==> src/rtl/fir_stream_controller.sv <==
// Sequencer for a block-based FIR: loads coefficients, streams NUMB_SAMPLES samples, flushes
// LENGTH-1 zeros and drains the filter latency. Optional macro: FIR_CTRL_COEFF_TIMEOUT_EN.
module fir_stream_controller #(
    parameter int LENGTH       = 20,
    parameter int DATA_WIDTH   = 18,
    parameter int NUMB_SAMPLES = 60,
    parameter int FIR_LATENCY  = 2
) (
    input  logic                         clock,
    input  logic                         resetN,
    input  logic                         startBlock,
    input  logic                         dataInValid,
    input  logic signed [DATA_WIDTH-1:0] dataIn,
    input  logic                         coeffSetFlag,
    output logic                         enableFIRCoeff,
    output logic                         loadDataFlag,
    output logic                         stopDataLoadFlag,
    output logic signed [DATA_WIDTH-1:0] firDataIn,
    output logic                         dataOutValid,
    output logic                         busy,
    output logic                         blockDone,
    output logic [7:0]                   sampleCount,
    output logic                         coeffError,
    output logic [2:0]                   stateDbg
);

    // Handshake: a sample is taken on any rising edge in STREAM where dataInValid is high; there
    // is no backpressure, a low dataInValid is simply a stall. loadDataFlag/firDataIn are
    // registered, so an accepted sample appears on firDataIn the cycle after it is taken.
    typedef enum logic [2:0] {
        S_IDLE       = 3'd0,
        S_LOAD_COEFF = 3'd1,
        S_STREAM     = 3'd2,
        S_FLUSH      = 3'd3,
        S_DRAIN      = 3'd4,
        S_DONE       = 3'd5
    } state_t;

    localparam int CNT_MAX = (4 * LENGTH > LENGTH + FIR_LATENCY) ? 4 * LENGTH : LENGTH + FIR_LATENCY;
    localparam int CNT_W   = $clog2(CNT_MAX + 1);
    localparam logic [CNT_W-1:0] FLUSH_LAST = CNT_W'(LENGTH - 2);
    localparam logic [CNT_W-1:0] DRAIN_LAST = CNT_W'(FIR_LATENCY - 1);
    localparam logic [7:0]       NUMB       = 8'(NUMB_SAMPLES);
`ifdef FIR_CTRL_COEFF_TIMEOUT_EN
    localparam logic [CNT_W-1:0] TIMEOUT_LAST = CNT_W'(4 * LENGTH - 1);
`endif

    state_t                  state_q, state_d;
    logic [CNT_W-1:0]        cnt_q, cnt_d;
    logic                    load_q, load_d;
    logic                    stop_q, stop_d;
    logic [DATA_WIDTH-1:0]   fir_q, fir_d;
    logic [7:0]              count_q, count_d;
    logic                    err_q, err_d;
    logic [FIR_LATENCY-1:0]  vpipe_q;

    always_comb begin
        state_d = state_q;
        cnt_d   = cnt_q;
        load_d  = 1'b0;
        stop_d  = 1'b0;
        fir_d   = fir_q;
        count_d = count_q;
        err_d   = err_q;
        case (state_q)
            S_IDLE: begin
                if (startBlock) begin
                    state_d = S_LOAD_COEFF;
                    cnt_d   = '0;
                    err_d   = 1'b0;
                end
            end
            S_LOAD_COEFF: begin
                if (coeffSetFlag) begin
                    state_d = S_STREAM;
                    cnt_d   = '0;
                end
`ifdef FIR_CTRL_COEFF_TIMEOUT_EN
                else if (cnt_q == TIMEOUT_LAST) begin
                    state_d = S_IDLE;
                    err_d   = 1'b1;
                    cnt_d   = '0;
                    count_d = '0;
                end else begin
                    cnt_d = cnt_q + CNT_W'(1);
                end
`endif
            end
            S_STREAM: begin
                if (dataInValid) begin
                    load_d  = 1'b1;
                    fir_d   = dataIn;
                    count_d = count_q + 8'd1;
                    // Taking the last sample moves straight on, so sampleCount never exceeds NUMB.
                    if (count_q + 8'd1 == NUMB) begin
                        state_d = S_FLUSH;
                        cnt_d   = '0;
                    end
                end
            end
            S_FLUSH: begin
                load_d = 1'b1;
                fir_d  = '0;
                if (cnt_q == FLUSH_LAST) begin
                    stop_d  = 1'b1;
                    state_d = S_DRAIN;
                    cnt_d   = '0;
                end else begin
                    cnt_d = cnt_q + CNT_W'(1);
                end
            end
            S_DRAIN: begin
                if (cnt_q == DRAIN_LAST) begin
                    state_d = S_DONE;
                    cnt_d   = '0;
                end else begin
                    cnt_d = cnt_q + CNT_W'(1);
                end
            end
            S_DONE: begin
                state_d = S_IDLE;
                count_d = '0;
            end
            default: state_d = S_IDLE;
        endcase
    end

    always_ff @(posedge clock) begin
        if (!resetN) begin
            state_q <= S_IDLE;
            cnt_q   <= '0;
            load_q  <= 1'b0;
            stop_q  <= 1'b0;
            fir_q   <= '0;
            count_q <= '0;
            err_q   <= 1'b0;
            vpipe_q <= '0;
        end else begin
            state_q <= state_d;
            cnt_q   <= cnt_d;
            load_q  <= load_d;
            stop_q  <= stop_d;
            fir_q   <= fir_d;
            count_q <= count_d;
            err_q   <= err_d;
            // Mirrors the FIR's own pipeline; it keeps shifting regardless of state.
            vpipe_q[0] <= load_q;
            for (int i = 1; i < FIR_LATENCY; i++) begin
                vpipe_q[i] <= vpipe_q[i-1];
            end
        end
    end

    assign enableFIRCoeff   = (state_q == S_LOAD_COEFF);
    assign busy             = (state_q != S_IDLE);
    assign blockDone        = (state_q == S_DONE);
    assign loadDataFlag     = load_q;
    assign stopDataLoadFlag = stop_q;
    assign firDataIn        = fir_q;
    assign sampleCount      = count_q;
    assign coeffError       = err_q;
    assign dataOutValid     = vpipe_q[FIR_LATENCY-1];
    assign stateDbg         = state_q;

endmodule

==> config.mk <==
export PLATFORM = ihp-sg13g2
export DESIGN_NAME = fir_stream_controller
export DESIGN_NICKNAME = d
export VERILOG_FILES = /design/src/rtl/fir_stream_controller.sv
export SDC_FILE = /design/constraint.sdc
export NUM_CORES = 1
export LEC_CHECK = 0
export ABC_AREA = 1
export BUFFER_PORTS_ARGS = -buffer_cell sg13g2_buf_1
export CAP_MARGIN = 20
export CORE_ASPECT_RATIO = 1.75
export CORE_MARGIN = 20
export CORE_UTILIZATION = 30
export DETAILED_ROUTE_END_ITERATION = 8
export MAX_ROUTING_LAYER = Metal4
export SLEW_MARGIN = 20
export SYNTH_ARGS = -nofsm -noshare
export SYNTH_HDL_FRONTEND = slang
export SYNTH_SLANG_ARGS = --single-unit
==> constraint.sdc <==
create_clock -name clock -period 1.2 [get_ports clock]
set_clock_uncertainty 0.15 [all_clocks]
set_input_delay 0.24 -clock clock [delete_from_list [all_inputs] [get_ports clock]]
set_output_delay 0.24 -clock clock [all_outputs]
set_load 0.05 [all_outputs]
==> impl_metrics.csv, run 1 <==
group,metric,value,unit
status,outcome,"complete, no violations",
clocking,cts.sinks,40,
synth,synth_compound_area_share,10.2,%
route,routed_wl,7710,microns
sta,period_share,97.0,%
place,placed_area,4380,sq um
global_routing,grt_max_degree,9,
global_routing,use_metal4,0,%
worst_setup_path,reg2reg_from,"stateDbg[1]$_SDFFE_PN0P_",
floorplan,coreArea,11400,sq um
finish,layout_common_cells,"94 x buf_1, 40 x tiehi, 33 x dfrbpq_1",
worst_setup_path,rrSetupSlack,50,ps
finish,final_common_cell,"buf_1",
finish,syn2layout_area_growth,40.8,%
worst_setup_path,cp_max_fo,6,
sta,hold_viol,0,
synth,synth.area.top_cells,"dfrbpq_1 56%, nor2_1 7.6%, nand2_1 6.6%",
clocking,htree_levels,3,
global_routing,grt_busiest_layer,"Metal2",
min_path,hp-start,"vpipe_q[0]$_SDFF_PN0_",
finish,nFillCells,747,
worst_setup_path,cp-start-kind,"flop",
route,firstDrtPassIters,4,
synth,syn_avg_cell_area,16.2,sq um
synth,yosysWarnings,1,
global_routing,grt.total_usage,6.76,%
floorplan,taps,0,
power,p_per_area,847,nW/um^2
synth,synth_area,3520,sq um
worst_setup_path,critPathRequiredTime,810,ps
synth,synthMuxAreaShare,0,%
worst_setup_path,r2r_cells,8,
synth,synth_top_area_share,55.6,%
clocking,tritoncts,"built",
synth,synthCells,217,
sta,worstMarginPinSlew,247,ps
sta,slew_headroom,90.2,%
clocking,hold_buffers,0,
sta,layout_min_cycle_time,1160,ps
power,power_leakage,0.419,uW
global_routing,metal2_usage,15.0,%
power,peakVddDrop,17400,uV
sta,hold_ws,104,ps
finish,drive_above_1_share,16.3,%
place,io_buffer_count,57,
finish,design_area,4960,sq um
worst_setup_path,crit_start,"stateDbg[1]$_SDFFE_PN0P_",
synth,seq_area_frac_synth,55.6,%
worst_setup_path,cp-end-kind,"output port",
min_path,min_path_type,"reg2reg",
route,avgViaCountPerCell,4.96,
synth,synth_comb_area_leader,"simple AND/OR/NAND/NOR gates",
worst_setup_path,arrival,770,ps
min_path,hold_depth,2,
route,drtIter0Drc,130,
global_routing,grt_util_metal3,5.55,%
sta,setup_viol,0,
place,dp_worst_setup_slack,-70.9,ps
sta,finalMaxSlewViolations,0,
sta,tns,0,ps
floorplan,floorplan.die_area,22400,sq um
floorplan,chipHeight,183,microns
finish,final_nets,386,
floorplan,rows,37,
floorplan,io_pins,59,
global_routing,grt_pass1_wl,11600,microns
synth,synth_xor_area_share,1.65,%
route,ant_nets,0,
worst_setup_path,path_cells,"buf_1, nor3_2, buf_2, buf_8",
floorplan,dieWidth,122,microns
worst_setup_path,path_class,"reg2out",
sta,rsz0062_at_grt,"true",
sta,setup_ws,35.7,ps
place,dp_hpwl,6130,microns
synth,post-synth-top-area-cell,"dfrbpq_1",
clocking,clk_pin_slew,30,ps
sta,drv_fanout,0,
worst_setup_path,slowest_delay,210,ps
synth,synth_seq_cells,40,
clocking,cts.path.max_buffers,2,
route,routedWlPerCell,20.9,microns
clocking,cts_buffers,9,
worst_setup_path,cpMaxStageDelayCell,"dfrbpq_2",
route,vias,1827,
finish,final_util,43.5,%
floorplan,start_util,30.9,%
finish,n_antenna_cell,0,
clocking,clk_latency,170,ps
global_routing,overflow,0,
global_routing,grt_pass1_vias,1709,
route,drcViolationCount,0,
clocking,root_buffer,"buf_8",
flow_run,cap_violations,0,
synth,yosys.area_share.simple,25.9,%
place,gp_congestion,0.607,
sta,timing.fmax,859,MHz
global_routing,antenna_found_initial,0,
synth,synth_cell_types,27,
==> synth_stat cells <==
master,count
a21oi_1,11
a22oi_1,18
and2_1,1
buf_1,3
buf_8,3
dfrbpq_1,40
inv_1,17
inv_2,2
inv_4,2
nand2_1,32
nand2_2,2
nand2b_1,1
nand2b_2,1
nand3_1,8
nand3b_1,2
nor2_1,37
nor2_2,3
nor2b_1,6
nor2b_2,1
nor3_1,9
nor3_2,4
nor4_1,1
o21ai_1,7
tiehi,1
tielo,1
xnor2_1,2
xor2_1,2
==> cell type report <==
| class | count | area (sq um) | share of cell area, % |
|---|---|---|---|
| Timing Repair Buffer | 102 | 911 | 18.4 |
| Inverter | 21 | 138 | 2.78 |
| Tie cell | 41 | 298 | 6.00 |
| Multi-Input combinational cell | 148 | 1380 | 27.8 |
| Clock buffer | 16 | 263 | 5.30 |
| Sequential cell | 40 | 1970 | 39.7 |
==> power breakdown <==
part           total (uW)  internal, uW  switching (uW)
clock network         975           616             359
registers            2060          1980            81.4
logic                1160           472             692
total                4200          3070            1130
==> repair_timing <==
item,4_1_cts,5_1_grt
hold endpoints to repair,0,0
gates resized for setup,6,29
setup buffers,1,17
endpoints found under the setup margin,7,27
pin swaps,1,12
==> stage by stage <==
| stage | total power [uW] | cells |
|---|---|---|
| global placement | 2990 | 334 |
| global route | 4390 | 368 |
| finish | 4200 | 368 |
| detailed placement | 3000 | 334 |
| CTS | 4010 | 351 |
| floorplan | 2730 | 256 |
==> path summary, 6_finish.rpt <==
kind	end
setup / recovery	enableFIRCoeff
hold / removal	vpipe_q[1]$_SDFF_PN0_
setup reg to reg	sampleCount[6]$_SDFFE_PN0P_
hold reg to reg	vpipe_q[1]$_SDFF_PN0_
==> metal layers <==
layer   up-vias  routed length [microns]  part of all wire [%]
Metal4        0                      152                   2.0
Metal2      780                     5240                    68
Metal1     1005                        -                     -
Metal3       42                     2320                    30
Metal5        -                        0                     0
==> registers in the layout, summed over array words and instances, names as in the netlist <==
register	flops
firDataIn	18
sampleCount	8
cnt_q	7
stateDbg	3
vpipe_q	2
loadDataFlag	1
stopDataLoadFlag	1
==> cells by family after synthesis <==
kind of cell,count (synthesis)
AOI/OAI and AO/OA,36
other,2
xor gates and xnor gates,4
DFF,40
and+or+nand+nor,108
buffers and inverters,27
==> worst max-delay path, delay by kind of cell, from the launching register on <==
| kind | cells | cell delay, ps |
|---|---|---|
| flip-flops | 1 | 210 |
| buffers and inverters | 3 | 290 |
| AND/OR/NAND/NOR | 1 | 100 |
(Power assumes the default switching activity.)
==> run 2, diff against run 1 <==
--- a/config.mk
+++ b/config.mk
@@ -7,7 +7,6 @@
 export LEC_CHECK = 0
 export ABC_AREA = 1
 export BUFFER_PORTS_ARGS = -buffer_cell sg13g2_buf_1
-export CAP_MARGIN = 20
 export CORE_ASPECT_RATIO = 1.75
 export CORE_MARGIN = 20
 export CORE_UTILIZATION = 30
==> constraint.sdc (replaced) <==
create_clock -name clock -period 1.5 [get_ports clock]
set_clock_uncertainty 0.15 [all_clocks]
set_input_delay 0.3 -clock clock [delete_from_list [all_inputs] [get_ports clock]]
set_output_delay 0.3 -clock clock [all_outputs]
set_load 0.05 [all_outputs]
==> run 2 against run 1 <==
Compared with the run above: hold slack improved by 5.0 ps; wire length decreased by 7.8%; register-to-register slack better by 98 ps; sequential share of layout area up 3.9 points; critical path type is now reg2reg; largest cell class unchanged; highest routed layer unchanged.
==> impl_metrics.csv, run 2 (synthesis results as in run 1) <==
group,metric,value,unit
status,outcome,"complete, no violations",
worst_setup_path,slowest_delay,240,ps
place,io_buffer_count,57,
min_path,min_path_type,"reg2reg",
global_routing,grt_pass1_vias,1720,
route,routedWlPerCell,21.2,microns
sta,drv_fanout,0,
power,power_frac_clock,23.2,%
power,intPower,2220,uW
min_path,hp-start,"vpipe_q[0]$_SDFF_PN0_",
worst_setup_path,cp-start-kind,"flop",
route,firstDrtPassIters,4,
route,avgViaCountPerCell,5.19,
clocking,cts_buffers,9,
place,placed_cells,320,
floorplan,chipHeight,183,microns
finish,final_common_cell,"buf_1",
power,p_per_area,678,nW/um^2
worst_setup_path,timing.rr.end,"firDataIn[2]$_SDFFE_PN0P_",
worst_setup_path,cp-end-kind,"flop",
finish,n_antenna_cell,0,
clocking,root_buffer,"buf_8",
sta,period_share,90.1,%
worst_setup_path,critPathRequiredTime,1390,ps
route,routed_wl,7100,microns
sta,setup_viol,0,
clocking,clk_pin_slew,30,ps
route,wl_metal2,4610,microns
finish,final_nets,360,
floorplan,io_pins,59,
global_routing,grt.total_usage,6.46,%
min_path,hold_depth,2,
worst_setup_path,r2r_cells,8,
route,metal4RoutedLength,162,microns
floorplan,rows,37,
place,gp_congestion,0.621,
floorplan,floorplan.die_area,22400,sq um
worst_setup_path,crit_start,"stateDbg[1]$_SDFFE_PN0P_",
finish,fin_cells,335,
worst_setup_path,cp_max_fo,7,
worst_setup_path,reg2reg_from,"stateDbg[1]$_SDFFE_PN0P_",
flow_run,cap_violations,0,
route,ant_nets,0,
sta,finalMaxSlewViolations,0,
global_routing,antenna_found_initial,0,
finish,layout_common_cells,"75 x buf_1, 40 x tiehi, 39 x dfrbpq_1",
floorplan,coreArea,11400,sq um
power,swShare,27.0,%
power,p_comb_share,22.8,%
sta,worstMarginPinSlew,241,ps
route,drtIter0Drc,56,
global_routing,overflow,0,
floorplan,start_util,30.9,%
sta,hold_ws,109,ps
worst_setup_path,path_cells,"inv_4, nor3_2, nand2_2, inv_2, buf_2, buf_1, a22oi_1, nor2_1",
power,switching_power,824,uW
global_routing,grt_max_degree,9,
route,vias,1738,
power,power_leakage,0.441,uW
worst_setup_path,critPathBufInv,4,
sta,tns,0,ps
place,dp_hpwl,5810,microns
worst_setup_path,path_class,"reg2reg",
clocking,tritoncts,"built",
worst_setup_path,cp_top_family,"buffers and inverters",
sta,slew_headroom,90.4,%
clocking,clk_latency,170,ps
route,route.metal3.wl,2330,microns
sta,timing.fmax,740,MHz
floorplan,taps,0,
sta,setup_ws,148,ps
place,placed_area,4240,sq um
power,peakVddDrop,4530,uV
global_routing,grt_pass1_wl,11100,microns
power,power_frac_seq,53.9,%
floorplan,dieWidth,122,microns
clocking,cts.sinks,40,
finish,drive_above_1_share,8.36,%
finish,design_area,4500,sq um
finish,syn2layout_area_growth,27.6,%
finish,largest_reg_flops,18,
route,drcViolationCount,0,
clocking,htree_levels,3,
sta,layout_min_cycle_time,1350,ps
place,dp_worst_setup_slack,46.3,ps
sta,hold_viol,0,
worst_setup_path,cpMaxStageDelayCell,"dfrbpq_2",
worst_setup_path,arrival,1250,ps
min_path,hold-path-endpoint,"vpipe_q[1]$_SDFF_PN0_",
clocking,cts.path.max_buffers,2,
worst_setup_path,rrSetupSlack,150,ps
-- run 2: cell count changes in the layout (fill, tap and decap cells not counted), moves of 3 or more --
cell / previous run / this run
nor2_2: 8 / 3
nor2_1: 32 / 37
dfrbpq_2: 7 / 1
dfrbpq_1: 33 / 39
buf_1: 94 / 75
buf_2: 6 / 1
inv_1: 14 / 17
buf_8: 16 / 9
-- run 2: worst reg2reg max path, stage by stage (launching register included) --
cell and delay, ps:
dfrbpq_2 240, inv_4 50, nor3_2 140, nand2_2 120, inv_2 100, buf_2 140, buf_1 130, a22oi_1 90
nor2_1 70
-- run 2: area by class of cell --
| cell class | count | area [sq um] |
|---|---|---|
| clock buffer | 9 | 212 |
| fill | 759 | 6920 |
| inverter | 21 | 129 |
| multi-input combinational | 148 | 1340 |
| sequential | 40 | 1960 |
| tie | 41 | 298 |
| timing repair buffer | 76 | 553 |
-- run 2: power by group through the flow --
stage	logic (uW)	registers (uW)	clock network, uW
global route	774	1650	775
detailed placement	688	1650	0
global placement	685	1650	0
finish	696	1640	709
floorplan	408	1770	0
CTS	689	1640	726
-- run 2: stage by stage --
stage,utilization (%),power [uW]
2_1_floorplan,-,2180
3_3_place_gp,37.1,2340
3_5_place_dp,37.1,2340
4_1_cts,39.0,3060
5_1_grt,39.4,3200
6_report,39.4,3050
-- run 2: worst max path at each step --
stage | to | cells past startpoint
CTS | firDataIn[2]$_SDFFE_PN0P_ | 8
global placement | firDataIn[17]$_SDFFE_PN0P_ | 8
detailed placement | firDataIn[2]$_SDFFE_PN0P_ | 8
global route | firDataIn[2]$_SDFFE_PN0P_ | 8
floorplan | cnt_q[6]$_SDFFE_PN0P_ | 8
finish | firDataIn[2]$_SDFFE_PN0P_ | 8
-- run 2: metal layers --
layer	track usage, %	part of all wire (%)
Metal3	5.75	33
Metal5	-	0
Metal2	13.8	65
Metal4	0	2.3
-- run 2: what timing repair did --
action | 4_1_cts | 5_1_grt
resized for setup | 0 | 1
setup buffers | 0 | 6
setup endpoints to repair | 0 | 11
hold buffers | 0 | 0
==> run 3, diff against run 2 <==
==> constraint.sdc (replaced) <==
create_clock -name clock -period 1.5 [get_ports clock]
set_clock_uncertainty 0.15 [all_clocks]
set_input_delay 0.15 -clock clock [delete_from_list [all_inputs] [get_ports clock]]
set_output_delay 0.15 -clock clock [all_outputs]
set_load 0.05 [all_outputs]
==> run 3 against run 2 <==
Compared with the run above: sequential power barely moved; combinational power barely moved; power barely moved; utilization rose by 0.064 points; final cell count rose by 0.30%; cell area rose by 0.16%; first-iteration DRC count rose by 20%; count of clock-buffer cells in the layout did not move; sequential share of layout area fell by 0.11 points; via count fell by 3.0%; largest power group unchanged.
==> impl_metrics.csv, run 3 (synthesis results as in run 1) <==
group,metric,value,unit
min_path,min_path_type,"in2reg",
route,routedWlPerCell,21.2,microns
finish,syn2layout_area_growth,27.8,%
sta,drv_fanout,0,
route,vias,1686,
place,gp_congestion,0.623,
sta,worstMarginPinSlew,296,ps
place,placed_area,4240,sq um
clocking,cts.path.max_buffers,2,
global_routing,grt.total_usage,6.41,%
finish,final_nets,361,
sta,layout_min_cycle_time,1380,ps
route,ant_nets,0,
finish,drive_above_1_share,8.33,%
clocking,clk_latency,170,ps
clocking,cts.sinks,40,
floorplan,start_util,30.9,%
clocking,tritoncts,"built",
worst_setup_path,cp-end-kind,"flop",
clocking,clk_pin_slew,30,ps
sta,slew_headroom,88.2,%
power,power_leakage,0.443,uW
finish,fin_cells,336,
clocking,hold_buffers,0,
finish,final_common_cell,"buf_1",
global_routing,grt_max_degree,9,
finish,layout_common_cells,"75 x buf_1, 40 x dfrbpq_1, 40 x tiehi",
sta,tns,0,ps
floorplan,rows,37,
sta,rsz0062_at_grt,"false",
floorplan,coreArea,11400,sq um
global_routing,overflow,0,
clocking,root_buffer,"buf_8",
route,routed_wl,7120,microns
global_routing,grt_pass1_wl,11000,microns
worst_setup_path,cp_max_fo,8,
worst_setup_path,path_cells,"inv_4, nor3_2, nand2_2, inv_2, buf_2, buf_1, a22oi_1, nor2_1",
clocking,htree_levels,3,
floorplan,floorplan.die_area,22400,sq um
route,avgViaCountPerCell,5.02,
power,finalPower,3050,uW
finish,largest_reg_flops,18,
global_routing,grt_pass1_vias,1662,
route,firstDrtPassIters,4,
floorplan,io_pins,59,
clocking,cts_buffers,9,
status,outcome,"complete, no violations",
route,drcViolationCount,0,
power,peakVddDrop,10700,uV
worst_setup_path,critPathRequiredTime,1400,ps
route,drtIter0Drc,67,
worst_setup_path,arrival,1280,ps
worst_setup_path,path_class,"reg2reg",
finish,n_antenna_cell,0,
floorplan,chipHeight,183,microns
place,io_buffer_count,57,
sta,hold_viol,0,
worst_setup_path,cp-start-kind,"flop",
finish,design_area,4500,sq um
sta,timing.fmax,727,MHz
sta,setup_viol,0,
worst_setup_path,slowest_delay,270,ps
finish,final_util,39.5,%
sta,finalMaxSlewViolations,0,
floorplan,taps,0,
sta,period_share,91.7,%
place,placed_cells,320,
place,dp_hpwl,5800,microns
flow_run,cap_violations,0,
worst_setup_path,cpMaxStageDelayCell,"dfrbpq_1",
global_routing,antenna_found_initial,0,
floorplan,dieWidth,122,microns
power,p_per_area,676,nW/um^2
==> run 3: cell count changes in the layout (fill, tap and decap cells not counted), sizes merged <==
cell  change
buf       +1
==> run 3: cell type report <==
| class | count | area [sq um] |
|---|---|---|
| Inverter | 21 | 129 |
| Sequential cell | 40 | 1960 |
| Multi-Input combinational cell | 148 | 1340 |
| Fill cell | 756 | 6910 |
| Clock buffer | 9 | 212 |
| Timing Repair Buffer | 77 | 562 |
| Tie cell | 41 | 298 |
==> run 3: critical path: cells and delay by family (launching register included) <==
family | cells | cell delay [ps]
buffers and inverters | 4 | 400
AND/OR/NAND/NOR | 3 | 320
flip-flops | 1 | 270
AO/OA/AOI/OAI | 1 | 100
==> run 3: metal layers <==
| metal | up-vias | routed length [microns] | GRT usage, % |
|---|---|---|---|
| Metal1 | 947 | - | - |
| Metal3 | 28 | 2200 | 5.39 |
| Metal5 | - | 0 | - |
| Metal4 | 0 | 151 | 0.124 |
| Metal2 | 711 | 4770 | 14.0 |
==> run 3: what timing repair did <==
item,CTS,global route
resized for setup,0,0
setup buffers,0,7
setup endpoints to repair,0,6
==> run 3: where the power goes <==
group	internal, uW	switching [uW]	total (uW)
clock network	440	268	708
registers	1580	63.7	1640
logic	206	490	696
==> run 3: worst paths after layout <==
| check | start | end | slack, ps | depth (start not counted) |
|---|---|---|---|---|
| worst max-delay path | stateDbg[1]$_SDFFE_PN0P_ | firDataIn[13]$_SDFFE_PN0P_ | 120 | 8 |
| worst min-delay path | dataIn[9] | firDataIn[9]$_SDFFE_PN0P_ | 20 | 3 |
| worst max register to register | stateDbg[1]$_SDFFE_PN0P_ | firDataIn[13]$_SDFFE_PN0P_ | 120 | 8 |
| worst min register to register | vpipe_q[0]$_SDFF_PN0_ | vpipe_q[1]$_SDFF_PN0_ | 110 | 2 |
==> run 3: through the flow <==
stage	hold slack [ps]	setup WS, ps
after global placement	103	145
after floorplan	79.4	58.6
after global routing	10.1	10.9
after CTS	11.8	91.4
final	18.3	125
after detailed placement	102	107
